<file path="src/rtl/lfsr_gen.sv">
// lfsr_gen: parametrised Fibonacci LFSR with free-run and counted-burst stepping.
// Optional all-zero lock-up recovery is compiled in when LFSR_GEN_LOCKUP_EN is defined.
module lfsr_gen #(
    parameter int unsigned     W          = 16,
    parameter logic [W-1:0]    TAPS       = 16'h002D,
    parameter logic [W-1:0]    RESET_SEED = 16'hACE1,
    parameter int unsigned     CW         = 8
) (
    input  logic          clk,
    input  logic          reset,
    input  logic          load,
    input  logic [W-1:0]  seed,
    input  logic          run,
    input  logic          burst_start,
    input  logic [CW-1:0] burst_len,
    output logic          busy,
    output logic          done,
    output logic [W-1:0]  lfsr_out,
    output logic          bit_out,
    output logic          lockup
);

    typedef enum logic [1:0] {
        S_IDLE,
        S_BURST,
        S_DONE
    } state_t;

    state_t        state_q, state_d;
    logic [CW-1:0] count_q, count_d;
    logic [W-1:0]  lfsr_q, lfsr_d;
    logic          busy_q, done_q;
    logic          step_en;
    logic          fb;
    logic [W-1:0]  shifted;

    assign step_en = run | (state_q == S_BURST);
    assign fb      = ^(lfsr_q & TAPS);
    assign shifted = {fb, lfsr_q[W-1:1]};

    // Burst FSM next-state: load aborts any burst back to IDLE without a done pulse
    always_comb begin
        state_d = state_q;
        count_d = count_q;
        if (load) begin
            state_d = S_IDLE;
            count_d = '0;
        end else begin
            case (state_q)
                S_IDLE: begin
                    if (burst_start) begin
                        if (burst_len == '0) begin
                            state_d = S_DONE;
                        end else begin
                            state_d = S_BURST;
                            count_d = burst_len;
                        end
                    end
                end
                S_BURST: begin
                    if (count_q == CW'(1)) begin
                        state_d = S_DONE;
                        count_d = '0;
                    end else begin
                        count_d = count_q - CW'(1);
                    end
                end
                S_DONE: begin
                    state_d = S_IDLE;
                end
                default: begin
                    state_d = S_IDLE;
                    count_d = '0;
                end
            endcase
        end
    end

`ifdef LFSR_GEN_LOCKUP_EN
    logic lockup_d, lockup_q;

    // Next register value: load wins, then a step (recovering from all-zero), else hold
    always_comb begin
        lfsr_d   = lfsr_q;
        lockup_d = 1'b0;
        if (load) begin
            lfsr_d = seed;
        end else if (step_en) begin
            if (lfsr_q == '0) begin
                lfsr_d   = RESET_SEED;
                lockup_d = 1'b1;
            end else begin
                lfsr_d = shifted;
            end
        end
    end

    // Lock-up pulse register
    always_ff @(posedge clk or negedge reset) begin
        if (!reset) lockup_q <= 1'b0;
        else        lockup_q <= lockup_d;
    end

    assign lockup = lockup_q;
`else
    // Next register value: load wins, then a plain step, else hold
    always_comb begin
        lfsr_d = lfsr_q;
        if (load)         lfsr_d = seed;
        else if (step_en) lfsr_d = shifted;
    end

    assign lockup = 1'b0;
`endif

    // State, counter, shift register and registered status outputs
    always_ff @(posedge clk or negedge reset) begin
        if (!reset) begin
            state_q <= S_IDLE;
            count_q <= '0;
            lfsr_q  <= RESET_SEED;
            busy_q  <= 1'b0;
            done_q  <= 1'b0;
        end else begin
            state_q <= state_d;
            count_q <= count_d;
            lfsr_q  <= lfsr_d;
            busy_q  <= (state_d == S_BURST);
            done_q  <= (state_d == S_DONE);
        end
    end

    assign busy     = busy_q;
    assign done     = done_q;
    assign lfsr_out = lfsr_q;
    assign bit_out  = lfsr_q[0];

endmodule

</file>
<file path="config.mk">
export PLATFORM = asap7
export DESIGN_NAME = lfsr_gen
export DESIGN_NICKNAME = d
export VERILOG_FILES = /design/src/rtl/lfsr_gen.sv
export SDC_FILE = /design/constraint.sdc
export NUM_CORES = 1
export LEC_CHECK = 0
export BUFFER_PORTS_ARGS = -buffer_cell BUFx2_ASAP7_75t_R
export CORE_AREA = 1.5 1.5 8.7 8.9
export CORNER = WC
export CTS_CLUSTER_SIZE = 14
export DETAILED_ROUTE_END_ITERATION = 8
export DIE_AREA = 0 0 10.2 10.4
export PLACE_DENSITY = 0.78
export SLEW_MARGIN = 20
export SYNTH_ARGS = -nofsm -noshare
export SYNTH_HDL_FRONTEND = slang
export SYNTH_SLANG_ARGS = --single-unit
</file>
<file path="constraint.sdc">
# times in ps, capacitances in fF
create_clock -name clk -period 330 [get_ports clk]
set_clock_uncertainty 10 [all_clocks]
set_input_delay 49.5 -clock clk [delete_from_list [all_inputs] [get_ports clk]]
set_output_delay 49.5 -clock clk [all_outputs]
set_load 2 [all_outputs]
</file>
==> results.toml, run 1 <==
[finish]
multi_input_comb_area_um2 = 11.7
fill_cells = 251
final_nets = 316
drive_gt1_share_pct = 51.7
fin_area_um2 = 34.0
final_common_cell = "BUFx2"
seq_area_um2 = 9.86
final_cell_mix = "BUFx2 (77), DFFASRHQNx1 (26), TIEHIx1 (26), NAND2x1 (25), INVx1 (19)"
syn2layout_area_growth_pct = 41.4
antenna_cells = 0
final_util_pct = 67.4

[clock_tree]
clockBufferDepth = 2
cts_htree_levels = 1
numCtsBuffers = 3
clk_latency_ps = 77
cts_tree = "built"
root_buffer = "BUFx2"
clkSinkCount = 26
path_clk_slew_ps = 72

[synth]
synth_area_leader_cell = "DFFASRHQNx1"
avgSynthCellArea_um2 = 0.140
synth_top_area_share_pct = 41.0
yosys_warnings = 1
syn_inst = 171
seq_area_frac_synth_pct = 41.0
ys_seq_elements = 26
synth_cell_types = 28
synth_area_um2 = 24.0
ys_top_cells_by_area = "DFFASRHQNx1 (41%), NAND2x1 (9.1%), OA211x2 (8.7%), AOI21x1 (6.8%), OAI22x1 (4.9%)"

[routing]
wl_um = 533
ant_nets = 0
drt_iter0_markers = 82
dr.pass1.iters = 2
vias_per_cell = 6.09
num_vias = 2058
drc = 0
wl_per_cell_um = 1.58

[run_status]
violations = "negative setup slack"
outcome = "finished, violations left"

[critical_path]
rrSetupSlack_ps = -19
startpoint_type = "flop"
path_class = "reg -> reg"
critPathArrivalTime_ps = 385
crit_required_ps = 366
worst-r2r-cell-count = 5
crit_path_end_kind = "flop"
r2r-start = "done$_DFF_PN0_"
cp_max_fo = 8
rr_endpoint = "count_q[7]$_DFFE_PN0P_"

[power_and_ir_drop]
p_sw_share_pct = 35.7
intPower_mw = 0.134
pwr-share-comb_pct = 48.3
pwr-share-seq_pct = 37.1
clkPwrFrac_pct = 14.7
p_switching_mw = 0.0748
leakage_nw = 321
power_density_nw_per_um2 = 6170
power_mw = 0.209
ir_worst_vdd_mv = 2.02

[timing]
min_period_ps = 349
hold_viol = 0
tightestPinTransition_ps = 195
rsz0062_at_grt = "yes"
final.setup.worst_slack_ps = -19.3
fin_crit_sh_pct = 106
relSlewSlack_pct = 39.2
setup_viol = 19
clock.fmax_mhz = 2860
maxSlewViolCount = 0

[hold_path]
hold_path.class = "in -> async"

[floorplan]
die_h_um = 10.4
dieArea_um2 = 106
die_x_um = 10.2
pin_count = 49
row_count = 26
start_util_pct = 47.6
core_area_um2 = 50.4

[grt]
grtUsageTotal_pct = 6.22
grt_overflow = 0
grt_first_pass_wirelength_um = 856
grt_pass1_vias = 1921
grt_max_degree = 27

[placed_design]
hpwlAfterDp_um = 401
place_ws_ps = -22.2
io_buffers = 47
routabilityCongestion = 0.506
place_area_um2 = 31.6

[run]
maxCapViolations = 0
[worst max-delay path, stage by stage (launching register included)]
cell         delay, ps
DFFASRHQNx1        108
BUFx3               39
OA211x2             55
OR3x1               48
BUFx6f              37
OAI22x1             20
[state kept, by name (all words and copies together) (netlist names)]
name      count
count_q       8
done          1
lfsr_out     16
busy          1
[per-stage QoR]
step	cells	hold slack (ps)	setup TNS [ps]
after floorplan	196	-3.34	-298
after global placement	316	77.5	-142
after detailed placement	316	79.2	-179
after CTS	330	2.96	-168
after global routing	338	1.32	-367
final	338	3.73	-195
[kinds of logic after synthesis]
kind of cell           share of synthesized area (%)
AO/OA/AOI/OAI                                   27.3
AND/OR/NAND/NOR                                 16.0
XOR/XNOR                                        5.34
other                                          0.364
buffers and inverters                           9.90
flip-flops                                      41.0
[cells in the mapped netlist]
cell         instances
OR2x2                2
OAI22x1              8
AND3x1               2
AND2x2               3
OAI21x1              2
NAND2x1             25
OR3x1                1
BUFx10               1
AOI211x1             1
XOR2x2               5
BUFx2                8
DFFASRHQNx1         26
TIELOx1              1
INVx1               25
XNOR2x2              3
AOI21x1             14
BUFx3                1
AO21x1               4
OR4x2                1
TIEHIx1              1
OA21x2               6
AND4x1               4
BUFx6f               2
AO221x1              2
OR4x1                2
OA211x2             18
BUFx4f               1
AND5x1               2
[power by group through the flow]
stage	Combinational, mW	Sequential, mW	Clock (mW)
after CTS	0.0946	0.0776	0.0311
after floorplan	0.0617	0.0803	0
final	0.101	0.0776	0.0307
after global placement	0.0878	0.0795	0
after detailed placement	0.0886	0.0796	0
after global routing	0.106	0.0785	0.0330
[what timing repair did]
item / 4_1_cts / 5_1_grt
cloned: 0 / 1
pin swaps: 9 / 3
resized for setup: 12 / 16
endpoints found under the hold margin: 18 / 0
setup buffers: 9 / 7
hold buffers: 1 / 0
endpoints found under the setup margin: 17 / 30
[worst max path at each step]
stage                     slack [ps]  cells past startpoint                    from                      to
after floorplan                  -26                      5  count_q[3]$_DFFE_PN0P_          busy$_DFF_PN0_
after global placement           -18                      6            burst_len[4]  count_q[7]$_DFFE_PN0P_
after detailed placement         -22                      6            burst_len[4]  count_q[4]$_DFFE_PN0P_
after CTS                        -19                      5          done$_DFF_PN0_  count_q[7]$_DFFE_PN0P_
after global routing             -27                      5          done$_DFF_PN0_  count_q[7]$_DFFE_PN0P_
final                            -19                      5          done$_DFF_PN0_  count_q[7]$_DFFE_PN0P_
[layer usage]
layer | track usage [%] | vias up | routed length, um
M1 | - | 784 | -
M2 | 13.0 | 1089 | 175
M3 | 12.0 | 149 | 259
M4 | 2.07 | 36 | 56
M5 | 3.48 | 0 | 43
M6 | 0 | 0 | 0
M7 | 0 | - | 0
[final cells by class]
class | count | share of cell area [%]
Clock buffer | 3 | 0.644
Clock inverter | 1 | 0.215
Inverter | 25 | 3.48
Multi-Input combinational cell | 105 | 34.5
Sequential cell | 26 | 29.0
Tap cell | 52 | 4.47
Tie cell | 27 | 3.48
Timing Repair Buffer | 99 | 24.2
(Power assumes the default switching activity.)
==> run 2, diff against run 1 <==
==> constraint.sdc (replaced) <==
# times in ps, capacitances in fF
create_clock -name clk -period 330 [get_ports clk]
set_clock_uncertainty 10 [all_clocks]
set_input_delay 99 -clock clk [delete_from_list [all_inputs] [get_ports clk]]
set_output_delay 99 -clock clk [all_outputs]
set_load 2 [all_outputs]
==> run 2 against run 1 <==
The flow still finishes with violations (negative setup slack); non-clock buffer count up 26; largest power group unchanged; final cell count up 7.7%; highest routed layer unchanged; clock-buffer cell count unchanged; global-route usage up 0.58 points; fmax down 6.7%; flip-flop and latch count unchanged; first-iteration DRC count down 77%; core utilization up 4.8 points; routed wire length up 13%; register-to-register slack worse by 17 ps.
==> results.toml, run 2 (synthesized netlist as in run 1, its figures left out) <==
[critical_path]
critPathLaunch = "busy$_DFF_PN0_"
slowest_stage = "DFFASRHQNx1"
path_class = "reg -> out"
crit_path_end_kind = "output port"
cpMostUsedCell = "BUFx6f"
crit_required_ps = 221
r2r-start = "busy$_DFF_PN0_"
cp_max_fo = 2
critPathArrivalTime_ps = 265
crit_chain = "INVx2, BUFx6f, BUFx6f"
startpoint_type = "flop"
slowest_delay_ps = 115
worst-r2r-cell-count = 6

[routing]
vias_per_cell = 5.88
wl_per_cell_um = 1.65
drc = 0
wl_um = 601
dr.pass1.iters = 4
num_vias = 2142
drt_iter0_markers = 19
ant_nets = 0

[clock_tree]
numCtsBuffers = 3
clkSinkCount = 26
cts_htree_levels = 1
cts_tree = "built"
path_clk_slew_ps = 73
clk_latency_ps = 77
hold_buffers = 0
clockBufferDepth = 2
root_buffer = "BUFx2"

[run]
maxCapViolations = 0

[timing]
tightestPinTransition_ps = 124
tns_ps = -1046
relSlewSlack_pct = 61.2
rsz0062_at_grt = "yes"
min_period_ps = 374
hold_viol = 0
clock.fmax_mhz = 2670
final.setup.worst_slack_ps = -44.3
fin_crit_sh_pct = 113
maxSlewViolCount = 0
fin_hold_ws_ps = 10.2
setup_viol = 43

[finish]
final_common_cell = "BUFx2"
fin_area_um2 = 36.4
multi_input_comb_area_um2 = 11.9
final_cell_mix = "BUFx2 (87), BUFx3 (28), DFFASRHQNx1 (26), TIEHIx1 (26), NAND2x1 (25)"
seq_area_um2 = 9.86
syn2layout_area_growth_pct = 51.5
fill_cells = 245
antenna_cells = 0
largest_reg_flops = 16
final_nets = 342
drive_gt1_share_pct = 56.4

[power_and_ir_drop]
pwr-share-seq_pct = 33.7
ir_worst_vdd_mv = 2.08
intPower_mw = 0.146
power_mw = 0.226
leakage_nw = 362
clkPwrFrac_pct = 13.8
power_density_nw_per_um2 = 6220
p_sw_share_pct = 35.4
p_switching_mw = 0.0802
pwr-share-comb_pct = 52.5

[floorplan]
start_util_pct = 47.6
core_area_um2 = 50.4
die_h_um = 10.4
row_count = 26
die_x_um = 10.2
dieArea_um2 = 106
pin_count = 49

[grt]
grt_first_pass_wirelength_um = 937
grt_pass1_vias = 2064
grtUsageTotal_pct = 6.80
grt_overflow = 0
grt_max_degree = 22

[hold_path]
hold_path.class = "in -> async"

[run_status]
outcome = "finished, violations left"
violations = "negative setup slack"

[placed_design]
routabilityCongestion = 0.500
place_area_um2 = 32.0
place_ws_ps = -73.8
hpwlAfterDp_um = 422
io_buffers = 47
run 2: layer usage:
layer,up-vias,wire [um],track usage (%)
M6,0,0,0
M7,-,0,0
M5,0,34,2.75
M2,1127,190,13.3
M4,41,52,1.68
M1,836,-,-
M3,138,324,15.1
run 2: layout make-up:
class                      count  share of cell area [%]
multi-input combinational    105                    32.7
timing repair buffer         125                    28.7
sequential                    26                    27.1
tap                           52                    4.17
inverter                      25                    3.33
tie                           27                    3.25
clock buffer                   3                   0.601
clock inverter                 1                   0.200
run 2: metrics by stage:
step / cells / util [%]
global placement: 321 / 63.4
finish: 364 / 72.2
detailed placement: 321 / 63.4
global route: 364 / 72.2
floorplan: 196 / -
CTS: 355 / 70.5
run 2: path summary, 6_finish.rpt:
check,endpoint,slack (ps)
setup / recovery,busy,-44
hold / removal,lfsr_out[14]$_DFFE_PN0P_,10
setup reg to reg,lfsr_out[11]$_DFFE_PN1P_,-36
hold reg to reg,count_q[7]$_DFFE_PN0P_,89
max in group asynchronous,count_q[5]$_DFFE_PN0P_,175
min in group clk,done$_DFF_PN0_,52
run 2: repair_timing:
item | CTS | global route
gates cloned | 0 | 1
pin swaps | 3 | 7
setup endpoints to repair | 28 | 45
setup buffers | 30 | 11
gates resized for setup | 42 | 11
run 2: critical path: cells and delay by family, from the launching register on:
| kind | cells | cell delay (ps) |
|---|---|---|
| buf+inv | 3 | 73 |
| flops | 1 | 115 |
run 2: power by group through the flow:
stage          clock, mW  sequential, mW  combinational (mW)
5_1_grt           0.0333          0.0768               0.124
3_3_place_gp           0          0.0796              0.0884
4_1_cts           0.0310          0.0761               0.113
3_5_place_dp           0          0.0798              0.0893
2_1_floorplan          0          0.0803              0.0614
6_report          0.0312          0.0763               0.119
==> run 3, diff against run 2 <==
==> config.mk (replaced) <==
export PLATFORM = asap7
export DESIGN_NAME = lfsr_gen
export DESIGN_NICKNAME = d
export VERILOG_FILES = /design/src/rtl/lfsr_gen.sv
export SDC_FILE = /design/constraint.sdc
export NUM_CORES = 1
export LEC_CHECK = 0
export CORE_AREA = 1.5 1.5 8.2 8.4
export CORNER = WC
export CTS_CLUSTER_SIZE = 14
export DETAILED_ROUTE_END_ITERATION = 8
export DIE_AREA = 0 0 9.7 9.9
export DONT_BUFFER_PORTS = 1
export PLACE_DENSITY = 0.77
export SLEW_MARGIN = 20
export SYNTH_ARGS = -nofsm -noshare
export SYNTH_HDL_FRONTEND = slang
export SYNTH_SLANG_ARGS = --single-unit
==> run 3 against run 2 <==
The flow still finishes with violations (negative setup slack); sequential power grew 0.7%; final cell count shrank 20%; hold slack gained 3.9 ps; critical path depth shrank 1; fmax grew 5.8%; flip-flop and latch count is the same; die area shrank 9.5%; via count shrank 11%; critical path type unchanged; largest cell class unchanged; largest power group unchanged.
==> results.toml, run 3 (synthesized netlist as in run 1, its figures left out) <==
[critical_path]
critPathArrivalTime_ps = 245
slowest_delay_ps = 114
cp_max_fo = 6
crit_path_end_kind = "output port"
crit_required_ps = 221
crit_chain = "INVx2, BUFx6f"
startpoint_type = "flop"
path_class = "reg -> out"
slowest_stage = "DFFASRHQNx1"

[grt]
m2_usage_pct = 13.0
top_usage_layer = "M3"
grt_first_pass_wirelength_um = 847
grt_max_degree = 32
grt_use_m4_pct = 2.38
grt_overflow = 0
m3_usage_pct = 14.2
grtUsageTotal_pct = 6.68
grt_pass1_vias = 1745

[clock_tree]
cts_tree = "built"
cts_htree_levels = 1
numCtsBuffers = 3
path_clk_slew_ps = 67
clk_latency_ps = 76
clkSinkCount = 26
root_buffer = "BUFx2"
clockBufferDepth = 2

[finish]
final_cell_mix = "BUFx2 (42), DFFASRHQNx1 (26), TIEHIx1 (26), NAND2x1 (25), OA211x2 (18)"
antenna_cells = 0
fin_area_um2 = 30.7
drive_gt1_share_pct = 48.3
final_nets = 272
fill_cells = 218
final_common_cell = "BUFx2"
fin_cells = 292
largest_reg_flops = 16
syn2layout_area_growth_pct = 27.8

[timing]
maxSlewViolCount = 0
tightestPinTransition_ps = 190
min_period_ps = 354
fin_crit_sh_pct = 107
final.setup.worst_slack_ps = -23.7
relSlewSlack_pct = 40.5
rsz0062_at_grt = "yes"
setup_viol = 27
hold_viol = 0
clock.fmax_mhz = 2830
fin_hold_ws_ps = 14.1

[floorplan]
die_x_um = 9.70
die_h_um = 9.90
dieArea_um2 = 96.0
row_count = 25
core_area_um2 = 44.8
start_util_pct = 53.6
pin_count = 49

[routing]
dr.pass1.iters = 4
num_vias = 1904
m4_length_um = 55
m3_wirelength_um = 268
drt_iter0_markers = 20
vias_per_cell = 6.52
ant_nets = 0
wl_m2_um = 174
wl_per_cell_um = 1.84
wl_um = 538
drc = 0

[power_and_ir_drop]
p_switching_mw = 0.0725
pwr-share-seq_pct = 37.6
intPower_mw = 0.132
power_mw = 0.205
power_density_nw_per_um2 = 6670
pwr-share-comb_pct = 44.2
p_sw_share_pct = 35.4
ir_worst_vdd_mv = 1.93
leakage_nw = 272
clkPwrFrac_pct = 18.3

[placed_design]
place_ws_ps = -44.7
place_area_um2 = 27.2
routabilityCongestion = 0.512
hpwlAfterDp_um = 383
dp.cells = 256
io_buffers = 0

[run_status]
violations = "negative setup slack"
outcome = "finished, violations left"

[hold_path]
hold_path.class = "in -> reg"

[run]
maxCapViolations = 0
## run 3: changes by cell type in the layout (fill, tap and decap cells not counted), sizes merged
cell	delta
BUF	-70
INV	-1
AO21	+1
## run 3: stage by stage
step                utilization [%]  setup TNS (ps)
finish                         68.5            -313
global placement               60.6            -696
global route                   68.5            -600
CTS                            66.8            -442
floorplan                         -            -517
detailed placement             60.6            -764
## run 3: power by group through the flow
stage	Combinational (mW)	Sequential, mW	Clock [mW]
3_3_place_gp	0.0698	0.0793	0
2_1_floorplan	0.0614	0.0803	0
5_1_grt	0.0946	0.0775	0.0395
3_5_place_dp	0.0706	0.0796	0
4_1_cts	0.0861	0.0760	0.0373
6_report	0.0903	0.0768	0.0374
## run 3: critical path, delay by kind of cell, from the launching register on
kind	cells	cell delay, ps
flops	1	114
buf+inv	2	56
## run 3: path summary, 6_finish.rpt
kind                                   startpoint                  endpoint  slack (ps)  cells after the start
max                                busy$_DFF_PN0_                      busy         -24                      2
min                                          load            done$_DFF_PN0_          14                      2
max reg2reg                        done$_DFF_PN0_    count_q[7]$_DFFE_PN0P_         -22                      5
min reg2reg                count_q[7]$_DFFE_PN0P_    count_q[7]$_DFFE_PN0P_          89                      1
max in group asynchronous                   reset  lfsr_out[11]$_DFFE_PN1P_         181                      1
min in group asynchronous                   reset  lfsr_out[14]$_DFFE_PN0P_          31                      1
## run 3: timing repair
item / in CTS / in global routing
cloned: 1 / 1
setup buffers: 22 / 6
resized for setup: 24 / 15
hold buffers: 2 / 0
hold endpoints to repair: 27 / 0
setup endpoints to repair: 38 / 45
pin swaps: 3 / 7
## run 3: layout make-up
cell class	instances	area [um2]	area share, %
clock buffer	4	0.394	1.28
inverter	25	1.46	4.75
multi-input combinational	106	12.0	39.1
sequential	26	9.86	32.1
tap	50	1.46	4.75
tie	27	1.18	3.85
timing repair buffer	54	4.36	14.2
## run 3: metal layers
| layer | vias to the layer above | part of all wire [%] |
|---|---|---|
| M6 | 0 | 0 |
| M3 | 150 | 50 |
| M1 | 698 | - |
| M2 | 1023 | 32 |
| M4 | 33 | 10 |
| M7 | - | 0 |
| M5 | 0 | 7.4 |
